===== src/rtl/stopwatch_pkg.sv =====
// Shared types and constants for the stopwatch controller.
// The LAP state exists only when STOPWATCH_LAP_EN is defined.
package stopwatch_pkg;

`ifdef STOPWATCH_LAP_EN
    typedef enum logic [1:0] {
        ST_IDLE  = 2'd0,
        ST_RUN   = 2'd1,
        ST_PAUSE = 2'd2,
        ST_LAP   = 2'd3
    } state_t;
`else
    typedef enum logic [1:0] {
        ST_IDLE  = 2'd0,
        ST_RUN   = 2'd1,
        ST_PAUSE = 2'd2
    } state_t;
`endif

    // Per-digit wrap limits: tenths, seconds, ten-seconds, minutes
    localparam logic [3:0] D0_MAX = 4'd9;
    localparam logic [3:0] D1_MAX = 4'd9;
    localparam logic [3:0] D2_MAX = 4'd5;
    localparam logic [3:0] D3_MAX = 4'd9;

    localparam int DEF_TICK_DIV   = 10000000;
    localparam int DEF_SCAN_DIV   = 2500000;
    localparam int DEF_DEB_CYCLES = 200000;

endpackage


===== src/rtl/btn_pulse.sv =====
// Raw button conditioning: 2-flop synchronizer, level debouncer and a
// one-cycle press pulse on each accepted 0->1 change.
module btn_pulse #(
    parameter int DEB_CYCLES = stopwatch_pkg::DEF_DEB_CYCLES
) (
    input  logic clk,
    input  logic rst,
    input  logic btn,
    output logic pulse
);

    localparam int CW = (DEB_CYCLES > 1) ? $clog2(DEB_CYCLES) : 1;
    localparam logic [CW-1:0] DEB_LAST = CW'(DEB_CYCLES - 1);

    logic          sync_p0, sync_p1;
    logic          vld_p0, vld_p1;
    logic          armed;
    logic          deb_lvl, deb_d;
    logic [CW-1:0] deb_cnt;

    always_ff @(posedge clk or negedge rst) begin
        if (!rst) begin
            sync_p0 <= 1'b0;
            sync_p1 <= 1'b0;
            vld_p0  <= 1'b0;
            vld_p1  <= 1'b0;
            armed   <= 1'b0;
            deb_lvl <= 1'b0;
            deb_d   <= 1'b0;
            deb_cnt <= '0;
        end else begin
            sync_p0 <= btn;
            sync_p1 <= sync_p0;
            vld_p0  <= 1'b1;
            vld_p1  <= vld_p0;
            // A button held through reset must be seen released before it can fire
            if (vld_p1 && !sync_p1)
                armed <= 1'b1;
            deb_d <= deb_lvl;
            if (sync_p1 == deb_lvl) begin
                deb_cnt <= '0;
            end else if (deb_cnt == DEB_LAST) begin
                deb_lvl <= sync_p1;
                deb_cnt <= '0;
            end else begin
                deb_cnt <= deb_cnt + 1'b1;
            end
        end
    end

    assign pulse = deb_lvl & ~deb_d & armed;

endmodule


===== src/rtl/stopwatch_ctrl.sv =====
// Stopwatch: start/stop and lap/clear buttons, 0.1 s BCD count, 4-digit scan.
// Lap freeze display is built only when STOPWATCH_LAP_EN is defined.
module stopwatch_ctrl
    import stopwatch_pkg::*;
#(
    parameter int TICK_DIV   = DEF_TICK_DIV,
    parameter int SCAN_DIV   = DEF_SCAN_DIV,
    parameter int DEB_CYCLES = DEF_DEB_CYCLES
) (
    input  logic       clk,
    input  logic       rst,
    input  logic       btn_start,
    input  logic       btn_lap,
    output logic [2:0] hexplay_an,
    output logic [3:0] hexplay_data,
    output logic       running,
    output logic       lap_active
);

    localparam int PW = (TICK_DIV > 1) ? $clog2(TICK_DIV) : 1;
    localparam int SW = (SCAN_DIV > 1) ? $clog2(SCAN_DIV) : 1;
    localparam logic [PW-1:0] P_LAST = PW'(TICK_DIV - 1);
    localparam logic [SW-1:0] S_LAST = SW'(SCAN_DIV - 1);

    state_t        state, state_nxt;
    logic          start_p, lap_p;
    logic          clear;
    logic [PW-1:0] presc;
    logic [15:0]   count;
    logic [15:0]   disp;
    logic [SW-1:0] scan_cnt;
    logic [1:0]    an_p0;

    // Ripple BCD increment of {d3,d2,d1,d0}; 9:59.9 rolls to 0:00.0
    function automatic logic [15:0] bcd_inc(input logic [15:0] v);
        logic [15:0] r;
        r = v;
        if (v[3:0] != D0_MAX) begin
            r[3:0] = v[3:0] + 4'd1;
        end else begin
            r[3:0] = 4'd0;
            if (v[7:4] != D1_MAX) begin
                r[7:4] = v[7:4] + 4'd1;
            end else begin
                r[7:4] = 4'd0;
                if (v[11:8] != D2_MAX) begin
                    r[11:8] = v[11:8] + 4'd1;
                end else begin
                    r[11:8]  = 4'd0;
                    r[15:12] = (v[15:12] != D3_MAX) ? v[15:12] + 4'd1 : 4'd0;
                end
            end
        end
        return r;
    endfunction

    btn_pulse #(.DEB_CYCLES(DEB_CYCLES)) u_start (
        .clk   (clk),
        .rst   (rst),
        .btn   (btn_start),
        .pulse (start_p)
    );

    btn_pulse #(.DEB_CYCLES(DEB_CYCLES)) u_lap (
        .clk   (clk),
        .rst   (rst),
        .btn   (btn_lap),
        .pulse (lap_p)
    );

`ifdef STOPWATCH_LAP_EN
    logic        capture;
    logic [15:0] lap_reg;
`endif

    // Start is tested first everywhere, so it wins over a simultaneous lap
    always_comb begin
        state_nxt = state;
        clear     = 1'b0;
`ifdef STOPWATCH_LAP_EN
        capture   = 1'b0;
`endif
        case (state)
            ST_IDLE: begin
                if (start_p) state_nxt = ST_RUN;
            end
            ST_RUN: begin
                if (start_p) begin
                    state_nxt = ST_PAUSE;
                end
`ifdef STOPWATCH_LAP_EN
                else if (lap_p) begin
                    state_nxt = ST_LAP;
                    capture   = 1'b1;
                end
            end
            ST_LAP: begin
                if (start_p)    state_nxt = ST_PAUSE;
                else if (lap_p) state_nxt = ST_RUN;
`endif
            end
            ST_PAUSE: begin
                if (start_p) begin
                    state_nxt = ST_RUN;
                end else if (lap_p) begin
                    state_nxt = ST_IDLE;
                    clear     = 1'b1;
                end
            end
            default: state_nxt = ST_IDLE;
        endcase
    end

`ifdef STOPWATCH_LAP_EN
    assign running    = (state == ST_RUN) || (state == ST_LAP);
    assign lap_active = (state == ST_LAP);
    assign disp       = lap_active ? lap_reg : count;

    always_ff @(posedge clk or negedge rst) begin
        if (!rst)
            lap_reg <= '0;
        else if (capture)
            lap_reg <= count;
    end
`else
    assign running    = (state == ST_RUN);
    assign lap_active = 1'b0;
    assign disp       = count;
`endif

    always_ff @(posedge clk or negedge rst) begin
        if (!rst) begin
            state <= ST_IDLE;
            presc <= '0;
            count <= '0;
        end else begin
            state <= state_nxt;
            if (clear) begin
                presc <= '0;
                count <= '0;
            end else if (running) begin
                if (presc == P_LAST) begin
                    presc <= '0;
                    count <= bcd_inc(count);
                end else begin
                    presc <= presc + 1'b1;
                end
            end
        end
    end

    // Digit scan: data register lags the digit index by one cycle
    always_ff @(posedge clk or negedge rst) begin
        if (!rst) begin
            scan_cnt     <= '0;
            an_p0        <= 2'd0;
            hexplay_data <= 4'd0;
        end else begin
            if (scan_cnt == S_LAST) begin
                scan_cnt <= '0;
                an_p0    <= an_p0 + 2'd1;
            end else begin
                scan_cnt <= scan_cnt + 1'b1;
            end
            hexplay_data <= disp[{an_p0, 2'b00} +: 4];
        end
    end

    assign hexplay_an = {1'b0, an_p0};

endmodule


===== config.mk =====
export PLATFORM = ihp-sg13g2
export DESIGN_NAME = stopwatch_ctrl
export DESIGN_NICKNAME = d
export VERILOG_FILES = /design/src/rtl/stopwatch_pkg.sv /design/src/rtl/btn_pulse.sv /design/src/rtl/stopwatch_ctrl.sv
export SDC_FILE = /design/constraint.sdc
export NUM_CORES = 1
export LEC_CHECK = 0
export BUFFER_PORTS_ARGS = -buffer_cell sg13g2_buf_2
export CORE_MARGIN = 24
export CORE_UTILIZATION = 55
export DETAILED_ROUTE_END_ITERATION = 7
export PLACE_DENSITY = 0.79
export SLEW_MARGIN = 25
export SYNTH_ARGS = -nofsm -noshare
export SYNTH_HDL_FRONTEND = slang
export SYNTH_SLANG_ARGS = --single-unit
export TNS_END_PERCENT = 20

===== constraint.sdc =====
create_clock -name clk -period 1.25 [get_ports clk]
set_input_delay 0.1875 -clock clk [delete_from_list [all_inputs] [get_ports clk]]
set_output_delay 0.1875 -clock clk [all_outputs]
set_load 0.03 [all_outputs]

# Word-level counts from Yosys, hierarchy flattened
# Cells that the tools add are included.
dict set report word_totals {
  register_bits 118
  out_inout_bits 9
  elab_cells 99
  in_bits 4
}
dict set report op_classes {
  n_bitwise 8
  add_sub_neg 9
  eq_ne 18
  n_mux 26
  n_reduce_logical 14
  shift 1
}
# op count
set ops {}
lappend ops {{18-bit two-way mux} 4}
lappend ops {{24-bit two-way mux} 3}
lappend ops {{16-bit two-way mux} 3}
lappend ops {{18-bit by 1-bit adder with 18-bit output, second input constant} 2}
lappend ops {{18-bit equality test, second input constant} 2}
lappend ops {{24-bit by 1-bit adder with 24-bit output, second input constant} 1}
lappend ops {{24-bit equality test, second input constant} 1}
lappend ops {{22-bit by 1-bit adder with 22-bit output, second input constant} 1}
lappend ops {{22-bit equality test, second input constant} 1}
lappend ops {{22-bit two-way mux} 1}
lappend ops {{4-bit two-way mux} 5}
lappend ops {{4-bit by 1-bit adder with 4-bit output, second input constant} 4}
lappend ops {{16-bit by 5-bit variable part select with 4-bit output} 1}
lappend ops {{12-bit two-way mux} 1}
lappend ops {{4-bit inequality test, second input constant} 3}
lappend ops {{2-bit two-way mux} 4}
lappend ops {{8-bit two-way mux} 1}
lappend ops {{2-bit inequality test, second input constant} 4}
lappend ops {{2-bit one-hot mux with 3 select lines} 1}
lappend ops {{2-bit AND reduction} 3}
lappend ops {{3-bit AND reduction} 2}
lappend ops {{5-bit AND reduction} 1}
lappend ops {{1-bit bitwise AND} 4}
lappend ops {{4-bit by 3-bit inequality test with 1-bit output, second input constant} 1}
lappend ops {{other kinds (13)} 22}

# Logic depth before layout (Yosys ltp)
# Gate-level depths: netlist of the first run.
dict set report logic_depth {
  word_depth 8
  mapped_depth 9
  depth_no_buf 7
}

# Hierarchy
# A second synthesis of the first run with hierarchy kept.
dict set report hier_totals {
  cells_unflattened 613
  area_unflattened_um2 10937.0
}
# module cells_each n_inst seq_area_each_um2 area_each_um2
set modules_own_cells {}
lappend modules_own_cells {stopwatch_ctrl 387 1 3429.2 6702.2}
lappend modules_own_cells {btn_pulse 113 2 1224.7 2117.4}

# Worst setup path after synthesis of the first run
# OpenSTA, ideal clock, no wires.
dict set report synth_path {
  path_kind {register to register}
  from {register presc[1]}
  to {register count[15]}
  n_path_buf 2
  arrival_time_ns 1.277
  setup_ns 0.125
  required_time_ns 1.125
  period_less_slack_ns 1.402
  stages_incl_launch_ff 9
  slack_ns -0.152
  path_cell_list {dfrbpq_1 -> and4_1 -> buf_4 -> nand4_1 -> or3_1 -> buf_4 -> nor4_2 -> mux2_1 -> a21oi_2}
}
dict set report synth_between {
  elab_chain_len 3
}
# item line
set synth_lines {}
lappend synth_lines {{start: declaration} stopwatch_ctrl.sv:28} ;# logic [PW-1:0] presc;
lappend synth_lines {{start signal: assignment} stopwatch_ctrl.sv:146} ;# presc <= presc + 1'b1;
lappend synth_lines {{24-bit equality test} stopwatch_ctrl.sv:142} ;# if (presc == P_LAST) begin
lappend synth_lines {{2-bit nonzero test (no line)} -}
lappend synth_lines {{5-bit AND reduction (no line)} -}
lappend synth_lines {{end signal: assignment} stopwatch_ctrl.sv:144} ;# count <= bcd_inc(count);
lappend synth_lines {{end: declaration} stopwatch_ctrl.sv:29} ;# logic [15:0] count;
# No other way between the ends.
# A chain may end at the register's enable or synchronous reset.

# Worst setup path in the final report of the first run
dict set report layout_path {
  from {register presc[0]}
  to {register count[7]}
}
dict set report layout_between {
  elab_chain_len 3
}
# item line
set layout_lines {}
lappend layout_lines {{24-bit equality test} stopwatch_ctrl.sv:142}
lappend layout_lines {{2-bit nonzero test (no line)} -}
lappend layout_lines {{3-bit AND reduction (no line)} -}
# No other way between the ends.

==> results of run 1 <==
-- worst paths after layout --
kind | from | end | slack (ns) | depth (start not counted)
min reg2reg | u_lap.sync_p0 | u_lap.sync_p1 | 0.20 | 0
max | presc[0] | count[7] | -0.15 | 9
min in group clk | u_lap.sync_p0 | u_lap.sync_p1 | 0.20 | 0
max in group asynchronous | rst | scan_cnt[0] | 0.78 | 3
max reg2reg | presc[0] | count[7] | -0.15 | 9
min | rst | u_lap.deb_cnt[8] | 0.12 | 2
-- cells by family after synthesis --
logic type | after synthesis
simple gates | 270
flops | 118
xor+xnor | 77
buf+inv | 58
compound gates | 40
mux | 8
other cells | 2
-- critical path: cells and delay by family (launching register included) --
family	cells	cell delay (ns)
muxes	1	0.14
DFF	1	0.19
AOI/OAI and AO/OA	1	0.07
and+or+nand+nor	4	0.52
buffers and inverters	3	0.37
-- metrics by stage --
stage	cells	area [sq um]	utilization (%)
3_3_place_gp	657	11000	60.8
6_report	729	12300	67.6
4_1_cts	724	12100	66.6
3_5_place_dp	657	11000	60.8
2_1_floorplan	574	10400	-
5_1_grt	729	12300	67.6
-- cell usage in the layout (no fill, tap or decap), types with 5 or more instances in the layout --
cell type	instances
a21oi_1	10
a21oi_2	7
and2_1	8
and3_1	9
and4_1	14
buf_1	95
buf_2	29
buf_4	38
buf_8	18
dfrbpq_1	109
dfrbpq_2	9
inv_1	29
nand2_1	48
nand2b_1	5
nand3_1	36
nand4_1	21
nor2_1	75
nor2b_1	9
nor3_1	12
nor4_1	5
nor4_2	7
o21ai_1	19
or3_1	5
xnor2_1	34
xor2_1	43
-- report_power, final --
part           internal [mW]  total [mW]  switching [mW]
logic                 0.0323       0.110          0.0777
clock network           1.92        3.05            1.13
registers               5.10        5.11         0.00898
-- final cells by class --
cell class / instances / area (sq um)
Multi-Input combinational cell: 395 / 4320
Inverter: 21 / 118
Sequential cell: 118 / 5800
Clock inverter: 10 / 54.4
Timing Repair Buffer: 133 / 1100
Tie cell: 3 / 21.8
Clock buffer: 49 / 856
Fill cell: 806 / 5890
-- routing by layer --
metal	GRT usage, %	vias to the layer above	wire, um
Metal1	-	2333	-
Metal2	17.7	1949	9520
Metal3	9.65	91	6540
Metal4	0.0131	0	463
Metal5	0	-	0
-- sequential cells by signal, summed over array words and instances, names as in the netlist, 2 cells and up --
signal / count
presc: 24
scan_cnt: 22
u_lap.deb_cnt: 18
u_start.deb_cnt: 18
count: 16
hexplay_data: 4
an_p0: 2
state: 2
-- what timing repair did --
action	CTS	global route
hold buffers	2	0
endpoints found under the hold margin	2	0
setup buffers	6	6
pin swaps	18	21
gates resized for setup	15	32
endpoints found under the setup margin	22	59
==> results.yml, run 1 <==
drt:
  drtAntennaViolNets: 0
  vias: 4373
  totalWireLength_mm: 16.5
  drtIter0Drc: 249
  dr.pass1.iters: 5
  wl_per_cell_um: 22.7
  drc: 0
  vias_per_cell: 6.00
cells_and_area:
  diodes: 0
  layout-drive-gt1-share_pct: 16.9
  finalNetCount: 725
  syn_to_final_growth_pct: 17.8
logic_synthesis:
  synthMuxAreaShare_pct: 2.16
  synth_compound_gate_area_share_pct: 3.76
  ys.warnings.count: 1
  yosysMostFrequentCell: "dfrbpq_1"
  netlist_top_cells_area: "dfrbpq_1 (55%), xor2_1 (6.0%), nor2_1 (5.3%), xnor2_1 (4.7%), nand2_1 (3.4%)"
  yosys.area_share.simple_pct: 23.7
  yosys.area_share.xor_xnor_pct: 10.7
  synth_top_area_share_pct: 55.5
  synth_cell_types: 31
  avgSynthCellArea_sq_um: 18.2
  synth-main-ff-cell: "dfrbpq_1"
  yosys.area.top_type: "dfrbpq_1"
  seq_area_frac_synth_pct: 55.5
  syn_inst: 573
  ys_ff_latch: 118
  syn-cell-area_sq_um: 10400
  synth_comb_area_leader: "simple AND/OR/NAND/NOR gates"
  yosys-top-cells-count: "dfrbpq_1 (118), nor2_1 (76), nand2_1 (49)"
timing:
  drv_slew: 0
  finalSetupTns_ns: -1.72
  final-hold-violation-count: 0
  fin_crit_sh_pct: 112
  fmax_mhz: 712
  rsz0062_at_grt: "true"
  setup_violations: 25
  worstMarginPinSlew_ns: 0.276
  setup_slack_ns: -0.155
  drv_fanout: 1
  relSlewSlack_pct: 89.0
  min_period_ns: 1.40
  finClkSkew_ns: 0.0138
  holdWs_ns: 0.117
worst_setup_path:
  end_kind: "flip-flop"
  path_class: "reg -> reg"
  crit_chain: "and4_1 -> nand4_1 -> buf_2 -> nor3_2 -> buf_2 -> nand4_1 -> buf_2 -> mux2_1 -> a21oi_2"
  cp.arrival_ns: 1.71
  cp_slowest_cell: "dfrbpq_2"
  crit_path_start_kind: "flip-flop"
  crit_fanout: 4
  cp_common_cell: "buf_2"
  cpPeakStageDelay_ns: 0.19
  critPathRequiredTime_ns: 1.55
global_routing:
  grt_usage_pct: 6.60
  antenna_found_initial: 0
  grt_max_degree: 17
  grt_pass1_vias: 4431
  grt_pass1_wl_mm: 27.0
  grt_overflow: 0
outcome:
  status: "complete, but fails checks"
  violations: "fanout limit, setup timing"
power_and_ir_drop:
  peakVddDrop_v: 0.0113
  p_per_area_nw_per_um2: 674
  leakage_nw: 448
  total_power_mw: 8.28
placed_design:
  dp_slack_ns: -0.122
  gp_congestion: 0.450
  dp_hpwl_mm: 11.6
  portBuffers: 10
cts:
  clk_latency_ns: 0.43
  cts.sinks: 118
  cts_max_level: 5
  cts-root-buf: "buf_4"
  clockBufferDepth: 3
  cts_tree: "built"
  clkSlewWorstSetupHoldPaths_ns: 0.04
  cts_buffers: 49
floorplanning:
  die_w_um: 186
  num_rows: 35
  n_tap_cell: 0
  dieHeight_um: 186
  coreArea_sq_um: 18200
  ios: 13
  dieArea_sq_um: 34500
  start_util_pct: 57.4
hold_path:
  min_path_type: "in -> async"
job:
  drv_cap: 0
Note: power is estimated with default switching activity, not from simulation.
==> run 2: changes to the inputs <==
--- a/config.mk
+++ b/config.mk
@@ -5,6 +5,7 @@
 export SDC_FILE = /design/constraint.sdc
 export NUM_CORES = 1
 export LEC_CHECK = 0
+export ABC_AREA = 1
 export BUFFER_PORTS_ARGS = -buffer_cell sg13g2_buf_2
 export CORE_MARGIN = 24
 export CORE_UTILIZATION = 55
==> run 2 against run 1 <==
Against the previous run:
- the run still ends with fanout limit, setup timing unresolved
- non-clock buffer count is 120 higher
- routed wire length is 40% higher
- maximum frequency fell by 22%
- cell count grew 24%
- register-to-register slack lost 0.41 ns
- synthesized cell count up 4.9%
==> results.yml, run 2 <==
logic_synthesis:
  netlist_top_cells_area: "dfrbpq_1 (59%), nor2_1 (7.0%), nor3_1 (6.8%), inv_1 (4.9%), nand2_1 (4.2%)"
  syn-cell-area_sq_um: 9830
  ys_ff_latch: 118
  yosys.area.top_type: "dfrbpq_1"
  synth-main-ff-cell: "dfrbpq_1"
  synth_cell_types: 30
  synth_top_area_share_pct: 58.8
  seq_area_frac_synth_pct: 58.8
  syn_inst: 601
  yosysMostFrequentCell: "dfrbpq_1"
  avgSynthCellArea_sq_um: 16.4
  ys.warnings.count: 1
  yosys-top-cells-count: "dfrbpq_1 (118), nor2_1 (95), inv_1 (89)"
global_routing:
  grt_pass1_wl_mm: 35.7
  grt_pass1_vias: 5482
  antenna_found_initial: 0
  grt_max_degree: 17
  grt_usage_pct: 9.10
  grt_overflow: 0
cells_and_area:
  syn_to_final_growth_pct: 36.2
  diodes: 0
  instances_no_fill: 903
  layout-drive-gt1-share_pct: 30.2
  finalNetCount: 898
  layout_common_cells: "buf_1 (189), dfrbpq_1 (106), inv_1 (77)"
  reg_top3: "presc x24, scan_cnt x22"
  layout_commonest_cell: "buf_1"
  largest_reg_flops: 24
  largest_register: "presc"
floorplanning:
  n_tap_cell: 0
  die_w_um: 182
  coreArea_sq_um: 17100
  num_rows: 34
  dieHeight_um: 182
  ios: 13
  dieArea_sq_um: 33000
  start_util_pct: 57.3
worst_setup_path:
  crit_path_start_kind: "flip-flop"
  startpoint: "scan_cnt[2]"
  path_class: "reg -> reg"
  end_kind: "flip-flop"
  cp.arrival_ns: 2.12
  crit_fanout: 3
  worstReg2RegStart: "scan_cnt[2]"
  critPathRequiredTime_ns: 1.56
cts:
  cts_max_level: 5
  cts_buffers: 49
  cts.sinks: 118
  clkSlewWorstSetupHoldPaths_ns: 0.04
  clk_latency_ns: 0.43
  clockBufferDepth: 3
  cts_tree: "built"
  cts-root-buf: "buf_4"
drt:
  metal2_length_mm: 12.5
  drtIter0Drc: 428
  totalWireLength_mm: 23.1
  vias: 5738
  wl_per_cell_um: 25.6
  wl_metal4_mm: 2.52
  vias_per_cell: 6.35
  dr.pass1.iters: 5
  wl_metal3_mm: 8.02
  drc: 0
  drtAntennaViolNets: 0
placed_design:
  dp_hpwl_mm: 11.7
  dp_slack_ns: -0.413
  portBuffers: 10
  placed_cells: 774
  gp_congestion: 0.460
timing:
  fin_crit_sh_pct: 145
  fmax_mhz: 552
  rsz0062_at_grt: "true"
  finalSetupTns_ns: -16.69
  drv_slew: 0
  relSlewSlack_pct: 89.9
  finClkSkew_ns: 0.0124
  setup_slack_ns: -0.561
  holdWs_ns: 0.123
  final-hold-violation-count: 0
  setup_violations: 65
  worstMarginPinSlew_ns: 0.254
  min_period_ns: 1.81
  drv_fanout: 1
power_and_ir_drop:
  leakage_nw: 348
  pwr-share-clk_pct: 37.9
  p_per_area_nw_per_um2: 629
  peakVddDrop_v: 0.00742
  p_int_mw: 7.06
  netSwitchingPower_mw: 1.36
  power.share.switching_pct: 16.1
  power_frac_seq_pct: 60.6
  combPwrFrac_pct: 1.4
job:
  drv_cap: 0
outcome:
  status: "complete, but fails checks"
  violations: "fanout limit, setup timing"
hold_path:
  min_path_type: "in -> async"
run 2: changes by cell type after synthesis, sizes merged, moves of 8 or more:
cell   previous run  this run
nor3             16        81
and4             16         0
nand2            49        60
and3             10         2
xor2             43         5
nand3            36        11
nor2             76        96
inv              21        89
buf              37        12
xnor2            34        11
a21oi            17        29
run 2: final timing paths:
| check | end | slack, ns | cells past startpoint |
|---|---|---|---|
| max in group asynchronous | hexplay_data[0] | 0.72 | 3 |
| max | scan_cnt[21] | -0.56 | 12 |
| min reg2reg | u_lap.sync_p1 | 0.19 | 0 |
| min in group clk | u_lap.sync_p1 | 0.19 | 0 |
| max reg2reg | scan_cnt[21] | -0.56 | 12 |
| min | scan_cnt[9] | 0.12 | 2 |
run 2: critical path, stage by stage (launching register included):
cell,delay (ns)
dfrbpq_2,0.19
inv_2,0.04
nor3_2,0.12
nand4_1,0.14
buf_2,0.13
nor3_2,0.08
nand4_1,0.20
nor3_2,0.12
nand4_1,0.19
nor3_2,0.19
nand3_1,0.12
nand2_1,0.07
nor2b_2,0.11
run 2: layout make-up:
| class | instances | area [sq um] |
|---|---|---|
| flip-flops and latches | 118 | 5800 |
| multi-input cells | 380 | 3980 |
| fillers | 603 | 3770 |
| repair buffers | 253 | 2140 |
| clock buffers | 50 | 864 |
| inverters | 89 | 528 |
| clock inverters | 10 | 54.4 |
| tie cells | 3 | 21.8 |
run 2: routing by layer:
layer,part of all wire (%),GRT usage (%),vias up
Metal5,0.39,0,-
Metal4,11,1.10,14
Metal3,35,11.6,397
Metal2,54,25.4,2666
Metal1,-,-,2661
run 2: timing repair:
action	in CTS	in global routing
resized for setup	62	107
hold buffers	2	0
endpoints found under the setup margin	61	81
pin swaps	39	34
setup buffers	86	45
endpoints found under the hold margin	2	0
run 2: cells by family (layout without fill, tap and decap cells):
| group | count (synthesis) | in the layout | synth area share, % |
|---|---|---|---|
| and+or+nand+nor | 312 | 312 | 27.6 |
| DFF | 118 | 118 | 58.8 |
| buffers and inverters | 101 | 402 | 5.83 |
| AOI/OAI and AO/OA | 50 | 50 | 4.84 |
| xor gates and xnor gates | 16 | 16 | 2.36 |
| other | 2 | 3 | 0.148 |
| muxes | 2 | 2 | 0.369 |
run 2: stage by stage:
stage / instance area, sq um / util, % / total power [mW]
after global placement: 11200 / 65.5 / 5.26
after CTS: 13000 / 76.1 / 8.32
after global routing: 13400 / 78.0 / 8.63
after detailed placement: 11200 / 65.5 / 5.26
final: 13400 / 78.0 / 8.42
after floorplan: 9940 / - / 5.18
run 2: power by group through the flow:
stage	logic [mW]	clock network [mW]	registers [mW]
floorplan	0.0240	0	5.16
global placement	0.0994	0	5.16
detailed placement	0.103	0	5.16
CTS	0.111	3.11	5.11
global route	0.131	3.39	5.10
finish	0.119	3.20	5.11
==> run 3: changes to the inputs <==
--- a/config.mk
+++ b/config.mk
@@ -6,11 +6,11 @@
 export NUM_CORES = 1
 export LEC_CHECK = 0
 export ABC_AREA = 1
-export BUFFER_PORTS_ARGS = -buffer_cell sg13g2_buf_2
 export CORE_MARGIN = 24
 export CORE_UTILIZATION = 55
 export DETAILED_ROUTE_END_ITERATION = 7
-export PLACE_DENSITY = 0.79
+export DONT_BUFFER_PORTS = 1
+export PLACE_DENSITY = 0.78
 export SLEW_MARGIN = 25
 export SYNTH_ARGS = -nofsm -noshare
 export SYNTH_HDL_FRONTEND = slang
==> run 3 against run 2 <==
Against the previous run:
- the run still ends with fanout limit, setup timing unresolved
- clock skew grew 0.0027 ns
- die area is the same
- critical path depth grew 6
- largest cell class unchanged
- power shrank 0.80%
- sequential share of layout area grew 0.064 points
- hold slack gained 0.034 ns
- global-route usage shrank 0.17 points
- combinational power shrank 11%
==> results.yml, run 3 (same netlist as run 2, synthesis figures left out) <==
cells_and_area:
  reg_top3: "presc x24, scan_cnt x22"
  layout_commonest_cell: "buf_1"
  finalNetCount: 898
  layout_common_cells: "buf_1 (201), dfrbpq_1 (110), inv_1 (79)"
  largest_register: "presc"
  regArea_sq_um: 5800
  final_area_sq_um: 13300
  diodes: 0
  syn_to_final_growth_pct: 35.8
  n_fill_cell: 602
  largest_reg_flops: 24
  multi_input_area_sq_um: 3920
  layout-drive-gt1-share_pct: 26.7
drt:
  metal2_length_mm: 11.6
  drtAntennaViolNets: 0
  vias_per_cell: 6.35
  totalWireLength_mm: 22.6
  routed.top_layer: "Metal5"
  vias: 5729
  wl_metal4_mm: 3.19
  wl_metal3_mm: 7.85
  drc: 0
  drtIter0Drc: 493
  wl_per_cell_um: 25.1
  dr.pass1.iters: 5
power_and_ir_drop:
  peakVddDrop_v: 0.00840
  combPwrFrac_pct: 1.3
  pwr-share-clk_pct: 37.6
  total_power_mw: 8.36
  netSwitchingPower_mw: 1.30
  leakage_nw: 352
  power_frac_seq_pct: 61.1
  power.share.switching_pct: 15.6
  p_per_area_nw_per_um2: 626
  p_int_mw: 7.05
worst_setup_path:
  cpPeakStageDelay_ns: 0.20
  end_kind: "flip-flop"
  worstReg2RegStart: "presc[0]"
  crit_fanout: 3
  crit_family: "simple AND/OR/NAND/NOR gates"
  r2r_end: "presc[18]"
  critPathRequiredTime_ns: 1.54
  crit_path_start_kind: "flip-flop"
  path_class: "reg -> reg"
  rr_worst_depth: 18
  path_buf_inv: 3
  crit_chain: "nand3_1 -> nor2b_2 -> nand2_2 -> nor2_2 -> nand2_2 -> buf_1 -> nor3_2 -> nand2_2 -> nor2_2 -> inv_2 -> nor3_2 -> and2_1 -> nand2_2 -> inv_2 -> nand2_2 -> nor2_2 -> nor2_1 -> nor3_2"
  cp_common_cell: "nand2_2"
  cp.arrival_ns: 2.11
  cp_slowest_cell: "dfrbpq_1"
  rrSetupSlack_ns: -0.56
cts:
  clockBufferDepth: 3
  cts.sinks: 118
  cts_buffers: 49
  cts_tree: "built"
  clkSlewWorstSetupHoldPaths_ns: 0.04
  cts_max_level: 5
  clk_latency_ns: 0.43
  cts-root-buf: "buf_4"
floorplanning:
  die_w_um: 182
  coreArea_sq_um: 17100
  n_tap_cell: 0
  num_rows: 34
  ios: 13
  dieHeight_um: 182
  dieArea_sq_um: 33000
  start_util_pct: 57.3
timing:
  relSlewSlack_pct: 90.8
  fin_crit_sh_pct: 145
  min_period_ns: 1.81
  rsz0062_at_grt: "true"
  setup_violations: 69
  worstMarginPinSlew_ns: 0.231
  fmax_mhz: 551
  final-hold-violation-count: 0
  setup_slack_ns: -0.564
  finClkSkew_ns: 0.0151
  drv_fanout: 3
  drv_slew: 0
outcome:
  violations: "fanout limit, setup timing"
  status: "complete, but fails checks"
job:
  drv_cap: 0
placed_design:
  dp_hpwl_mm: 10.8
  placed_area_sq_um: 11000
  portBuffers: 0
  gp_congestion: 0.457
global_routing:
  grt_pass1_wl_mm: 35.2
  grt_overflow: 0
  antenna_found_initial: 0
  grt_pass1_vias: 5498
  grt_usage_pct: 8.93
  grt_max_degree: 119
hold_path:
  hp-start: "btn_start"
  min_path_type: "in -> reg"
  whs_endpoint: "u_start.sync_p0"
  holdPathStages: 1
[run 3: changes by cell type in the layout (fill, tap and decap cells not counted), moves of 4 or more]
cell,delta
dfrbpq_1,+4
buf_2,-15
nor3_2,-4
nor3_1,+4
nand2_1,+4
nor2_2,-4
nand2_2,-4
nor2_1,+4
buf_1,+12
dfrbpq_2,-4
[run 3: cell type report]
cell class	count	area share, %
tie cells	3	0.163
multi-input cells	380	29.3
flip-flops and latches	118	43.4
repair buffers	253	16.3
clock inverters	10	0.408
clock buffers	49	6.42
inverters	89	3.93
[run 3: routing by layer]
metal,track usage [%],up-vias
Metal5,0,-
Metal4,1.17,9
Metal3,11.3,431
Metal2,25.0,2630
Metal1,-,2659
[run 3: power groups by stage]
stage	Combinational [mW]	Clock, mW	Sequential, mW
2_1_floorplan	0.0240	0	5.16
3_3_place_gp	0.0349	0	5.16
6_report	0.106	3.14	5.11
3_5_place_dp	0.0361	0	5.16
4_1_cts	0.0412	3.09	5.11
5_1_grt	0.117	3.36	5.10
[run 3: how the worst max path moves through the flow]
stage               cells past startpoint      endpoint         from
finish                                 18     presc[18]     presc[0]
CTS                                    11  scan_cnt[21]  scan_cnt[0]
global route                           18     presc[18]     presc[0]
detailed placement                     17     presc[18]     presc[0]
global placement                       19     count[15]     presc[2]
floorplan                              11  scan_cnt[21]  scan_cnt[0]
[run 3: what timing repair did]
item	4_1_cts	5_1_grt
setup endpoints to repair	55	83
endpoints found under the hold margin	76	54
setup buffers	115	22
resized for setup	68	90
hold buffers	2	3
pin swaps	35	35
[run 3: metrics by stage]
| stage | cells | utilization, % | hold WS (ns) | worst slack, ns | TNS [ns] |
|---|---|---|---|---|---|
| final | 902 | 77.8 | 0.157 | -0.564 | -17.89 |
| after global routing | 902 | 77.8 | 0.115 | -0.667 | -25.87 |
| after CTS | 921 | 75.8 | -0.0749 | -0.389 | -13.56 |
| after detailed placement | 746 | 64.0 | 0.186 | -0.471 | -11.11 |
| after global placement | 746 | 64.0 | 0.185 | -0.313 | -7.57 |
| after floorplan | 602 | - | 0.184 | -0.524 | -6.89 |
